**config.mk**
```make
export PLATFORM = ihp-sg13g2
export DESIGN_NAME = cycle_right_deserializer
export DESIGN_NICKNAME = d
export VERILOG_FILES = /design/src/rtl/cycle_right_deserializer_pkg.sv /design/src/rtl/cycle_right_deserializer_out_hold_buf.sv /design/src/rtl/cycle_right_deserializer.sv
export SDC_FILE = /design/constraint.sdc
export NUM_CORES = 1
export LEC_CHECK = 0
export ABC_AREA = 1
export BUFFER_PORTS_ARGS = -buffer_cell sg13g2_buf_2
export CAP_MARGIN = 20
export CELL_PAD_IN_SITES_DETAIL_PLACEMENT = 0
export CELL_PAD_IN_SITES_GLOBAL_PLACEMENT = 1
export CORE_AREA = 25 25 88 91
export CTS_CLUSTER_DIAMETER = 40
export DETAILED_ROUTE_END_ITERATION = 10
export DIE_AREA = 0 0 113 116
export GPL_TIMING_DRIVEN = 0
export PLACE_DENSITY = 0.54
export SYNTH_ARGS = -nofsm -noshare
export SYNTH_HDL_FRONTEND = slang
export SYNTH_SLANG_ARGS = --single-unit
export TNS_END_PERCENT = 30
```
**constraint.sdc**
```tcl
create_clock -name i_clk -period 0.9 [get_ports i_clk]
set_clock_uncertainty 0.15 [all_clocks]
set_input_delay 0.09 -clock i_clk [delete_from_list [all_inputs] [get_ports i_clk]]
set_output_delay 0.09 -clock i_clk [all_outputs]
set_load 0.05 [all_outputs]
```
**src/rtl/cycle_right_deserializer_pkg.sv**
```systemverilog
// Shared types for the cycle-right deserializer: frame FSM state encoding.
package cycle_right_deserializer_pkg;

  typedef enum logic {
    StIdle  = 1'b0,
    StShift = 1'b1
  } state_e;

endpackage

```
**src/rtl/cycle_right_deserializer_out_hold_buf.sv**
```systemverilog
// One-deep valid/ready holding register; refills in the same cycle it is drained.
module cycle_right_deserializer_out_hold_buf #(
  parameter int unsigned W = 4
) (
  input  logic         clk,
  input  logic         rst,
  input  logic         load,
  input  logic [W-1:0] data,
  input  logic         ready,
  output logic [W-1:0] dout,
  output logic         o_valid,
  output logic         drop
);

  logic [W-1:0] dout_q, dout_d;
  logic         valid_q, valid_d;
  logic         transfer;

  always_comb begin
    transfer = load & (~valid_q | ready);
    drop     = load & valid_q & ~ready;
    dout_d   = dout_q;
    valid_d  = valid_q;
    if (transfer) begin
      dout_d  = data;
      valid_d = 1'b1;
    end else if (ready & valid_q) begin
      valid_d = 1'b0;
    end
  end

  always_ff @(posedge clk or posedge rst) begin
    if (rst) begin
      dout_q  <= '0;
      valid_q <= 1'b0;
    end else begin
      dout_q  <= dout_d;
      valid_q <= valid_d;
    end
  end

  assign dout    = dout_q;
  assign o_valid = valid_q;

endmodule

```
**src/rtl/cycle_right_deserializer.sv**
```systemverilog
// Serial-in parallel-out receiver: LSB-first bits enter at the MSB end and
// complete words are handed to a one-deep output buffer.
module cycle_right_deserializer
  import cycle_right_deserializer_pkg::*;
#(
  parameter int unsigned MSB   = 4,
  parameter int unsigned CNT_W = $clog2(MSB)
) (
  input  logic             i_clk,
  input  logic             i_rst,
  input  logic             i_valid,
  input  logic             din,
  input  logic             i_clear,
  input  logic             i_ready,
  output logic [MSB-1:0]   dout,
  output logic             o_valid,
  output logic             o_overrun,
  output logic [CNT_W-1:0] o_bit_cnt
);

  localparam logic [CNT_W-1:0] LastCnt = CNT_W'(MSB - 1);

  state_e           state_q, state_d;
  logic [MSB-1:0]   sreg_q, sreg_d;
  logic [CNT_W-1:0] cnt_q, cnt_d;
  logic             overrun_q;
  logic             word_done;
  logic             drop;
  logic [MSB-1:0]   word;

  assign word = {din, sreg_q[MSB-1:1]};

  always_comb begin
    state_d   = state_q;
    sreg_d    = sreg_q;
    cnt_d     = cnt_q;
    word_done = 1'b0;
    if (i_clear) begin
      // Clear wins over a coincident bit, which is discarded.
      state_d = StIdle;
      sreg_d  = '0;
      cnt_d   = '0;
    end else if (i_valid) begin
      sreg_d = word;
      unique case (state_q)
        StIdle: begin
          cnt_d   = CNT_W'(1);
          state_d = StShift;
        end
        StShift: begin
          if (cnt_q == LastCnt) begin
            cnt_d     = '0;
            word_done = 1'b1;
            state_d   = StIdle;
          end else begin
            cnt_d = cnt_q + CNT_W'(1);
          end
        end
        default: state_d = StIdle;
      endcase
    end
  end

  always_ff @(posedge i_clk or posedge i_rst) begin
    if (i_rst) begin
      state_q   <= StIdle;
      sreg_q    <= '0;
      cnt_q     <= '0;
      overrun_q <= 1'b0;
    end else begin
      state_q   <= state_d;
      sreg_q    <= sreg_d;
      cnt_q     <= cnt_d;
      overrun_q <= overrun_q | drop;
    end
  end

  cycle_right_deserializer_out_hold_buf #(
    .W (MSB)
  ) u_out_hold_buf (
    .clk     (i_clk),
    .rst     (i_rst),
    .load    (word_done),
    .data    (word),
    .ready   (i_ready),
    .dout    (dout),
    .o_valid (o_valid),
    .drop    (drop)
  );

  assign o_overrun = overrun_q;
  assign o_bit_cnt = cnt_q;

endmodule
```
-- Word level (Yosys, flattened, before mapping)
Cells that the tools add are included.
- flip-flop bits (word level): 13
- bits of input ports: 6
- mux-type cells: 16
- $add $sub $neg: 1
- equal/unequal tests: 1
- reductions and logical operators: 2
- bitwise operators: 9
- operators by type and width (kind ; count):
    $mux 1 ; 9
    $mux 4 ; 2
    $mux 2 ; 3
    $and 1x1->1 ; 4
    $pmux 2 s2 ; 1
    $reduce_bool 2->1 ; 2
    $not 1->1 ; 3
    $add 2x1->2 const B ; 1
    $eq 2x2->1 const B ; 1
    $or 1x1->1 ; 2
    $pmux 1 s2 ; 1

-- Longest topological paths before layout
Gate-level depths: netlist of run 1.
- depth after elaboration: 8
- mapped depth: 6

-- Cells and area by module
From an unflattened synthesis of run 1, not the netlist that was laid out.
- cells, all modules: 59
- area, all modules: 978.0 um^2
- by module, submodules not included (module ; instances ; cells an instance ; area an instance (um^2)):
    cycle_right_deserializer ; 1 ; 35 ; 580.6
    cycle_right_deserializer_out_hold_buf ; 1 ; 24 ; 397.4

-- Worst setup path before layout of run 1
No wires, ideal clock.
- path kind: flip-flop to flip-flop
- start point: register cnt_q[0] (netlist: o_bit_cnt[0])
- end point: register u_out_hold_buf.dout_q[0] (netlist: u_out_hold_buf.dout[0])
- clock period less this slack: 0.992 ns
- path buffers: 0
- library setup time: 0.121 ns
- path slack: -0.092 ns
- cell stages (with the launch flop): 6
- data arrival time: 0.721 ns
- cell sequence: dfrbpq_1 nand2_2 inv_1 nand3_1 nand2_1 nand2_1
- longest elaborated chain between the ends: 6
- ends and longest elaborated chain (item ; RTL line ; text):
    start: declaration ; cycle_right_deserializer.sv:25 ; logic [CNT_W-1:0] cnt_q, cnt_d;
    start signal: assignment ; cycle_right_deserializer.sv:73 ; cnt_q <= cnt_d;
    $eq 2x2->1 ; cycle_right_deserializer.sv:51 ; if (cnt_q == LastCnt) begin
    $mux 1 ; cycle_right_deserializer.sv:51 ;
    $mux 1 ; cycle_right_deserializer.sv:45 ; unique case (state_q)
    $mux 1 ; cycle_right_deserializer.sv:43 ; end else if (i_valid) begin
    $mux 1 ; cycle_right_deserializer.sv:38 ; if (i_clear) begin
    $and 1x1->1 ; cycle_right_deserializer_out_hold_buf.sv:20 ; transfer = load & (~valid_q | ready);
    end signal: assignment ; cycle_right_deserializer_out_hold_buf.sv:37 ; dout_q <= dout_d;
    end: declaration ; cycle_right_deserializer_out_hold_buf.sv:15 ; logic [W-1:0] dout_q, dout_d;
Every way passes these cells.
A chain may end at the register's enable or synchronous reset.

-- Worst setup path in the final report of run 1
- start point: register cnt_q[0] (netlist: o_bit_cnt[0])
- end point: output o_bit_cnt[0]
- RTL lines (item ; RTL line ; text):
    end: declaration ; cycle_right_deserializer.sv:18 ; output logic [CNT_W-1:0] o_bit_cnt
No word-level cell between the ends.

==> results of run 1 <==
==> cell type report <==
class	instances	area, um2
fillers	284	2770
clock buffers	4	34.5
flip-flops and latches	12	595
repair buffers	23	220
inverters	9	54.4
multi-input cells	38	332
==> Yosys cell counts (all sizes together) <==
cell type / count / area, um2
o21ai: 6 / 54.4
inv: 9 / 54.4
a21oi: 2 / 18.1
nand2: 15 / 116
nor2b: 1 / 12.7
nand3: 8 / 72.6
nor2: 3 / 25.4
nand2b: 3 / 32.7
dfrbpq: 12 / 588
==> timing repair <==
action,in CTS,in global routing
hold endpoints to repair,3,0
resized for setup,0,1
setup buffers,1,5
endpoints found under the setup margin,4,5
cloned,0,0
pin swaps,0,4
hold buffers,2,0
==> where the power goes <==
part           internal [uW]  switching, uW
registers                767           14.7
clock network           79.2            113
logic                   53.3           95.6
total                    899            223
==> per-layer routing <==
layer   vias to the layer above  part of all wire  wire length (um)  track usage
Metal5                        -                 0                 0            0
Metal4                        0             0.012                23            0
Metal3                        7              0.41               769       0.0294
Metal2                      192              0.57              1070       0.0527
Metal1                      252                 -                 -            -
==> stage by stage <==
| step | util | cell area, um2 | power [uW] |
|---|---|---|---|
| finish | 0.308 | 1240 | 1120 |
| global route | 0.308 | 1240 | 1160 |
| CTS | 0.298 | 1190 | 1120 |
| detailed placement | 0.277 | 1110 | 930 |
| global placement | 0.274 | 1100 | 926 |
| floorplan | - | 980 | 883 |
==> cell families (layout without fill, tap and decap cells) <==
family,after synthesis,in the layout
AO/OA/AOI/OAI,8,8
buffers and inverters,9,36
AND/OR/NAND/NOR,30,30
flip-flops,12,12
==> registers in the layout (all words and copies together), names as in the netlist <==
signal,cells
u_out_hold_buf.dout,4
state_q,1
sreg_q,3
o_overrun,1
u_out_hold_buf.o_valid,1
o_bit_cnt,2
==> critical path: cells and delay by family, from the launching register on <==
kind     cells  cell delay (ns)
buf+inv      2             0.22
flops        1             0.21
==> worst max path at each step <==
stage	end	slack, ns	cells past startpoint
after global placement	u_out_hold_buf.dout[2]	-0.005	5
after global routing	u_out_hold_buf.dout[2]	-0.01	4
final	o_bit_cnt[0]	0.05	2
after floorplan	u_out_hold_buf.dout[0]	0.008	5
after CTS	u_out_hold_buf.dout[1]	0.003	4
after detailed placement	u_out_hold_buf.dout[2]	-0.006	5
==> metrics.cfg, run 1 <==
[run_status]
outcome=finished, final reports clean

[detailed_routing]
num_vias=451
wirelength_um=1860
dr.pass1.iters=5
via_per_inst=5.24
drc=0
dr.first_iter.drc_count=12
antenna_left=0
wl_per_cell_um=21.6

[timing]
rsz0062_at_grt=true
finalMaxSlewViolations=0
finalHoldWorstSlack_ns=0.0115
clock.fmax_ghz=1.18
max_slew_margin=0.907
finalSetupViolCount=0
tightest_slew_ns=0.233
finalHoldViolCount=0
fin_tns_setup_ns=0
drv_fanout=0
finalCritPeriodShare=0.941
layout_setup_ws_ns=0.0528
layout_min_cycle_time_ns=0.847

[setup_path]
worstPathRequired_ns=0.66
rrSetupSlack_ns=0.06
path_cells=buf_2 > buf_2
end_kind=output pin
slowest_delay_ns=0.21
cp-start-kind=register
criticalPathCategory=reg -> out
cp-startpoint=o_bit_cnt[0]
critPathSlowestCell=dfrbpq_2
reg2regPathDepth=6
arrival_ns=0.61
r2r-end=u_out_hold_buf.dout[2]
critPathMaxFanout=4
worstReg2RegStart=o_bit_cnt[1]
cp_common_cell=buf_2

[synthesis]
synth_xor_area_frac=0
syn_inst=59
syn_nets=65
synth-compound-area-share=0.0745
yosysWarnings=1
synth_mux_area_frac=0
syn_avg_cell_area_um2=16.5
syn-cell-area_um2=974
ys_seq_area_frac=0.603
yosys.area_share.simple=0.266
ys_types=13
synth_comb_area_leader=simple AND/OR/NAND/NOR gates
synth_seq_cells=12

[global_routing]
grt_usage=0.0200
grt_pass1_wl_um=2830
grt_max_degree=9
grt_pass1_vias=459
antenna_found_initial=0
grt_overflow=0

[power]
p_per_area_nw_per_um2=909
ir_worst_vdd_mv=2.05
power.leakage_uw=0.176

[placement]
gp_congestion=0.494
dpl.hpwl_um=1450
place_inst=74
dp_slack_ns=-0.00552
io_buffers=13

[floorplan]
core-area_um2=4010
die_h_um=116
initial_core_util=0.243
io_pins=14
nWellTaps=0
rows=17
die-area_um2=13100
dieWidth_um=113

[clock_tree]
clk_pin_slew_ns=0.07
cts_buffers=3
clk_path_buf_depth=2
cts_tree=done
clock-sinks=12
clk-insertion-delay-late_ns=0.17
cts_max_level=1
root_buffer=buf_2

[finish]
nNetsFinal=93
area_growth_pct=26.8
final_cell_mix=18 x buf_2, 13 x nand2_1, 8 x inv_1, 8 x nand3_1, 8 x dfrbpq_1
final_cells=86
drive_gt1_frac=0.337
n_antenna_cell=0
mostFrequentLayoutCell=buf_2

[job]
drv_cap=0

[min_path]
hp-start=i_ready
hold_depth=3
holdPathEnd=u_out_hold_buf.o_valid
hold_path_class=in -> reg

No activity file was read; power rests on OpenSTA's default activity.
==> inputs of run 2 (changes only) <==
==> constraint.sdc (replaced) <==
create_clock -name i_clk -period 1 [get_ports i_clk]
set_clock_uncertainty 0.15 [all_clocks]
set_input_delay 0 -clock i_clk [delete_from_list [all_inputs] [get_ports i_clk]]
set_output_delay 0 -clock i_clk [all_outputs]
set_load 0.05 [all_outputs]
==> run 2 against run 1 <==
Register-to-register slack improved by 0.04 ns. Combinational power fell by 17%. Clock-buffer cell count fell by 1. Largest cell class unchanged. Highest routed layer unchanged.
==> metrics.cfg, run 2 (synthesized netlist as in run 1, its figures left out) <==
[clock_tree]
clock-sinks=12
clk-insertion-delay-late_ns=0.17
cts_max_level=1
cts_tree=done
clk_path_buf_depth=2
clk_pin_slew_ns=0.07
cts_resized=0
root_buffer=buf_2
cts_buffers=3

[detailed_routing]
route.layer.metal2.wl_um=878
wirelength_um=1790
dr.pass1.iters=3
num_vias=431
antenna_left=0
routed-wl-metal4_um=16
metal3_length_um=898
via_per_inst=5.26
wl_per_cell_um=21.9
dr.first_iter.drc_count=24
drc=0

[floorplan]
die_h_um=116
rows=17
nWellTaps=0
io_pins=14
core-area_um2=4010
die-area_um2=13100
dieWidth_um=113
initial_core_util=0.243

[finish]
mostFrequentLayoutCell=buf_2
nNetsFinal=90
area_growth_pct=24.6
n_antenna_cell=0
largest_reg_flops=4
final_cells=82
drive_gt1_frac=0.280
final_cell_mix=16 x buf_2, 13 x nand2_1, 12 x dfrbpq_1

[placement]
gp_congestion=0.500
place_inst=74
dpl.hpwl_um=1410
io_buffers=13

[global_routing]
grt_overflow=0
grt_usage=0.0203
antenna_found_initial=0
grt_pass1_vias=471
grt_max_degree=9
grt_pass1_wl_um=2830

[setup_path]
critPathMaxFanout=7
rrSetupSlack_ns=0.10
arrival_ns=0.84
worstReg2RegStart=state_q
reg2regPathDepth=4
criticalPathCategory=in -> reg
end_kind=register
cp-start-kind=primary input
worstPathRequired_ns=0.90
cp-startpoint=i_ready
r2r-end=u_out_hold_buf.dout[0]
cp-endpoint=u_out_hold_buf.dout[1]

[job]
drv_cap=0

[power]
ir_worst_vdd_mv=3.20
power.leakage_uw=0.177
p_per_area_nw_per_um2=812

[timing]
max_slew_margin=0.906
finalSetupViolCount=0
finalCritPeriodShare=0.942
finalHoldWorstSlack_ns=0.0373
finalHoldViolCount=0
tightest_slew_ns=0.237
finalMaxSlewViolations=0
clock.fmax_ghz=1.06
drv_fanout=0
layout_min_cycle_time_ns=0.942

[min_path]
hold_path_class=in -> async

[run_status]
outcome=finished, final reports clean

[run 2: changes by cell type in the layout (fill, tap and decap cells not counted), sizes merged]
cell and change:
dlygate4sd3 +2, buf -6
[run 2: stage by stage]
stage | TNS, ns | power (uW) | area, um2 | utilization | setup WS (ns)
final | 0 | 986 | 1210 | 0.303 | 0.0581
after CTS | 0 | 994 | 1200 | 0.299 | 0.0237
after global placement | 0 | 831 | 1090 | 0.272 | 0.0608
after floorplan | 0 | 791 | 974 | - | 0.00832
after detailed placement | 0 | 834 | 1110 | 0.276 | 0.0647
after global routing | -0.00166 | 1020 | 1210 | 0.303 | -0.00166
[run 2: how the worst min path moves through the flow]
| stage | start | end | slack [ns] | depth (start not counted) |
|---|---|---|---|---|
| finish | i_rst | u_out_hold_buf.dout[0] | 0.04 | 3 |
| floorplan | din | sreg_q[3] | -0.05 | 2 |
| detailed placement | din | sreg_q[3] | 0.04 | 3 |
| CTS | i_rst | u_out_hold_buf.dout[1] | 0.04 | 3 |
| global placement | din | sreg_q[3] | 0.03 | 3 |
| global route | i_rst | u_out_hold_buf.dout[1] | 0.05 | 3 |
[run 2: layout make-up]
class	instances	area [um2]
timing repair buffer	20	212
inverter	9	54.4
clock buffer	3	27.2
fill	285	2800
sequential	12	588
multi-input combinational	38	332
[run 2: layer usage]
metal	global-route usage	part of all wire
Metal4	0	0.0089
Metal5	0	0
Metal3	0.0375	0.50
Metal2	0.0440	0.49
[run 2: critical path, stage by stage]
cell           delay [ns]
dlygate4sd3_1        0.36
buf_2                0.07
nand2b_2             0.15
nand3_1              0.08
buf_4                0.11
nand2_1              0.05
nand2_1              0.03
[run 2: where the power goes]
group | switching (uW) | internal (uW) | total [uW]
logic | 79.7 | 44.4 | 124
registers | 16.4 | 687 | 703
clock network | 97.9 | 60.2 | 158
total | 194 | 791 | 986
[run 2: what timing repair did]
| action | in CTS | in global routing |
|---|---|---|
| setup endpoints to repair | 0 | 5 |
| setup buffers | 0 | 1 |
| hold buffers | 4 | 0 |
| endpoints found under the hold margin | 12 | 0 |
==> inputs of run 3 (changes only) <==
--- a/config.mk
+++ b/config.mk
@@ -15,7 +15,7 @@
 export DETAILED_ROUTE_END_ITERATION = 10
 export DIE_AREA = 0 0 113 116
 export GPL_TIMING_DRIVEN = 0
-export PLACE_DENSITY = 0.54
+export PLACE_DENSITY = 0.56
 export SYNTH_ARGS = -nofsm -noshare
 export SYNTH_HDL_FRONTEND = slang
 export SYNTH_SLANG_ARGS = --single-unit
==> constraint.sdc (replaced) <==
create_clock -name i_clk -period 0.8 [get_ports i_clk]
set_clock_uncertainty 0.15 [all_clocks]
set_input_delay 0 -clock i_clk [delete_from_list [all_inputs] [get_ports i_clk]]
set_output_delay 0 -clock i_clk [all_outputs]
set_load 0.05 [all_outputs]
==> run 3 against run 2 <==
The run now ends with hold timing, setup timing unresolved. Global-route usage grew 0.23 points. Register-to-register slack lost 0.16 ns. Wire length grew 4.6%. Worst hold slack lost 0.12 ns. Worst setup slack lost 0.12 ns. Utilization grew 0.72 points. Clock power grew 41%. Die area is the same. Sequential power grew 25%. Non-clock buffer count grew 2. Total power grew 29%. Combinational power grew 38%. Critical endpoint is now o_overrun. Largest cell class unchanged. Highest routed layer is now Metal3.
==> metrics.cfg, run 3 (synthesized netlist as in run 1, its figures left out) <==
[timing]
tightest_slew_ns=0.239
layout_min_cycle_time_ns=0.859
clock.fmax_ghz=1.16
finalHoldViolCount=11
layout_setup_ws_ns=-0.0585
fin_tns_setup_ns=-0.174
finalCritPeriodShare=1.07
rsz0062_at_grt=true
drv_fanout=0
finalMaxSlewViolations=0
finalSetupViolCount=5
max_slew_margin=0.905
finalHoldWorstSlack_ns=-0.0839

[clock_tree]
cts_buffers=3
clock-sinks=12
clk_pin_slew_ns=0.07
cts_max_level=1
cts_tree=done
clk_path_buf_depth=2
root_buffer=buf_2
clk-insertion-delay-late_ns=0.18

[min_path]
holdPathEnd=u_out_hold_buf.o_valid
hp-start=i_ready
hold_depth=3
hold_path_class=in -> reg

[setup_path]
slowest_delay_ns=0.21
cp-start-kind=register
cp-startpoint=state_q
worstReg2RegStart=state_q
cp_common_cell=nand2b_1
crit_family=simple AND/OR/NAND/NOR gates
end_kind=register
arrival_ns=0.78
worstPathRequired_ns=0.72
rrSetupSlack_ns=-0.06
r2r-end=o_overrun
critPathSlowestCell=dfrbpq_2
critPathMaxFanout=5
critPathBufInv=1
criticalPathCategory=reg -> reg
reg2regPathDepth=5
path_cells=nand3_1 > nor2_2 > buf_1 > nand2b_1 > nand2b_1

[finish]
final_util=0.310
mostFrequentLayoutCell=buf_2
nNetsFinal=92
fin_area_um2=1240
drive_gt1_frac=0.353
final_cells=85
final_cell_mix=15 x buf_2, 12 x nand2_1, 8 x nand3_1, 8 x dfrbpq_1, 7 x inv_1
nFillCells=292
area_growth_pct=27.6
n_antenna_cell=0
largest_reg_flops=4

[global_routing]
grt_overflow=0
antenna_found_initial=0
grt_pass1_wl_um=3080
grt_max_degree=9
grt_usage=0.0225
grt_pass1_vias=477

[power]
sequentialPowerShare=0.691
switching_share=0.203
p_per_area_nw_per_um2=1020
clkPwrFrac=0.175
ir_worst_vdd_mv=8.79
p_sw_uw=258
combPwrFrac=0.134
power.leakage_uw=0.174
internal_power_uw=1010

[placement]
placed_area_um2=1110
dpl.hpwl_um=1400
gp_congestion=0.482
place_inst=74
io_buffers=13

[run_status]
outcome=finished, violations left
violations=hold timing, setup timing

[floorplan]
die_h_um=116
initial_core_util=0.243
io_pins=14
rows=17
dieWidth_um=113
nWellTaps=0
die-area_um2=13100
core-area_um2=4010

[detailed_routing]
dr.first_iter.drc_count=22
dr.pass1.iters=2
metal3_length_um=976
num_vias=449
routed-wl-metal4_um=0
via_per_inst=5.28
wl_per_cell_um=22.1
route.layer.metal2.wl_um=899
wirelength_um=1880
drc=0
antenna_left=0

[job]
drv_cap=0

## run 3: repair_timing
action                                 in CTS  in global routing
setup buffers                               4                  1
resized for setup                           3                  3
pin swaps                                   5                 10
endpoints found under the hold margin      12                 11
hold buffers                                1                  1
setup endpoints to repair                   6                 11
## run 3: layout make-up
type / instances / area [um2] / area share
Clock buffer: 4 / 34.5 / 0.0277
Inverter: 9 / 56.2 / 0.0453
Multi-Input combinational cell: 38 / 336 / 0.270
Sequential cell: 12 / 595 / 0.479
Timing Repair Buffer: 22 / 221 / 0.178
## run 3: power by group through the flow
stage	registers (uW)	logic, uW	clock network (uW)
final	879	171	222
after floorplan	946	46.5	0
after global placement	899	143	0
after CTS	879	165	224
after global routing	882	189	247
after detailed placement	900	146	0
## run 3: layer usage
metal / vias up / part of all wire / track usage
Metal5: - / 0 / 0
Metal2: 201 / 0.48 / 0.0478
Metal4: 0 / 0 / 0
Metal3: 0 / 0.52 / 0.0426
Metal1: 248 / - / -
## run 3: tightest hold or removal path, delay by kind of cell
kind,cells,cell delay (ns)
AND/OR/NAND/NOR,2,0.16
buffers and inverters,1,0.05
## run 3: worst max-delay path by stage
stage          slack [ns]                     end  depth (start not counted)
2_1_floorplan       -0.08  u_out_hold_buf.dout[0]                          5
5_1_grt             -0.13               o_overrun                          5
3_5_place_dp        -0.15  u_out_hold_buf.dout[1]                          5
6_report            -0.06               o_overrun                          5
4_1_cts             -0.05  u_out_hold_buf.dout[1]                          4
3_3_place_gp        -0.14  u_out_hold_buf.dout[1]                          5
## run 3: through the flow
step | setup WS (ns) | hold slack, ns | power (uW)
floorplan | -0.0824 | -0.0506 | 993
global placement | -0.137 | 0.0379 | 1040
detailed placement | -0.145 | 0.0419 | 1050
CTS | -0.0520 | -0.0950 | 1270
global route | -0.129 | -0.0793 | 1320
finish | -0.0585 | -0.0839 | 1270
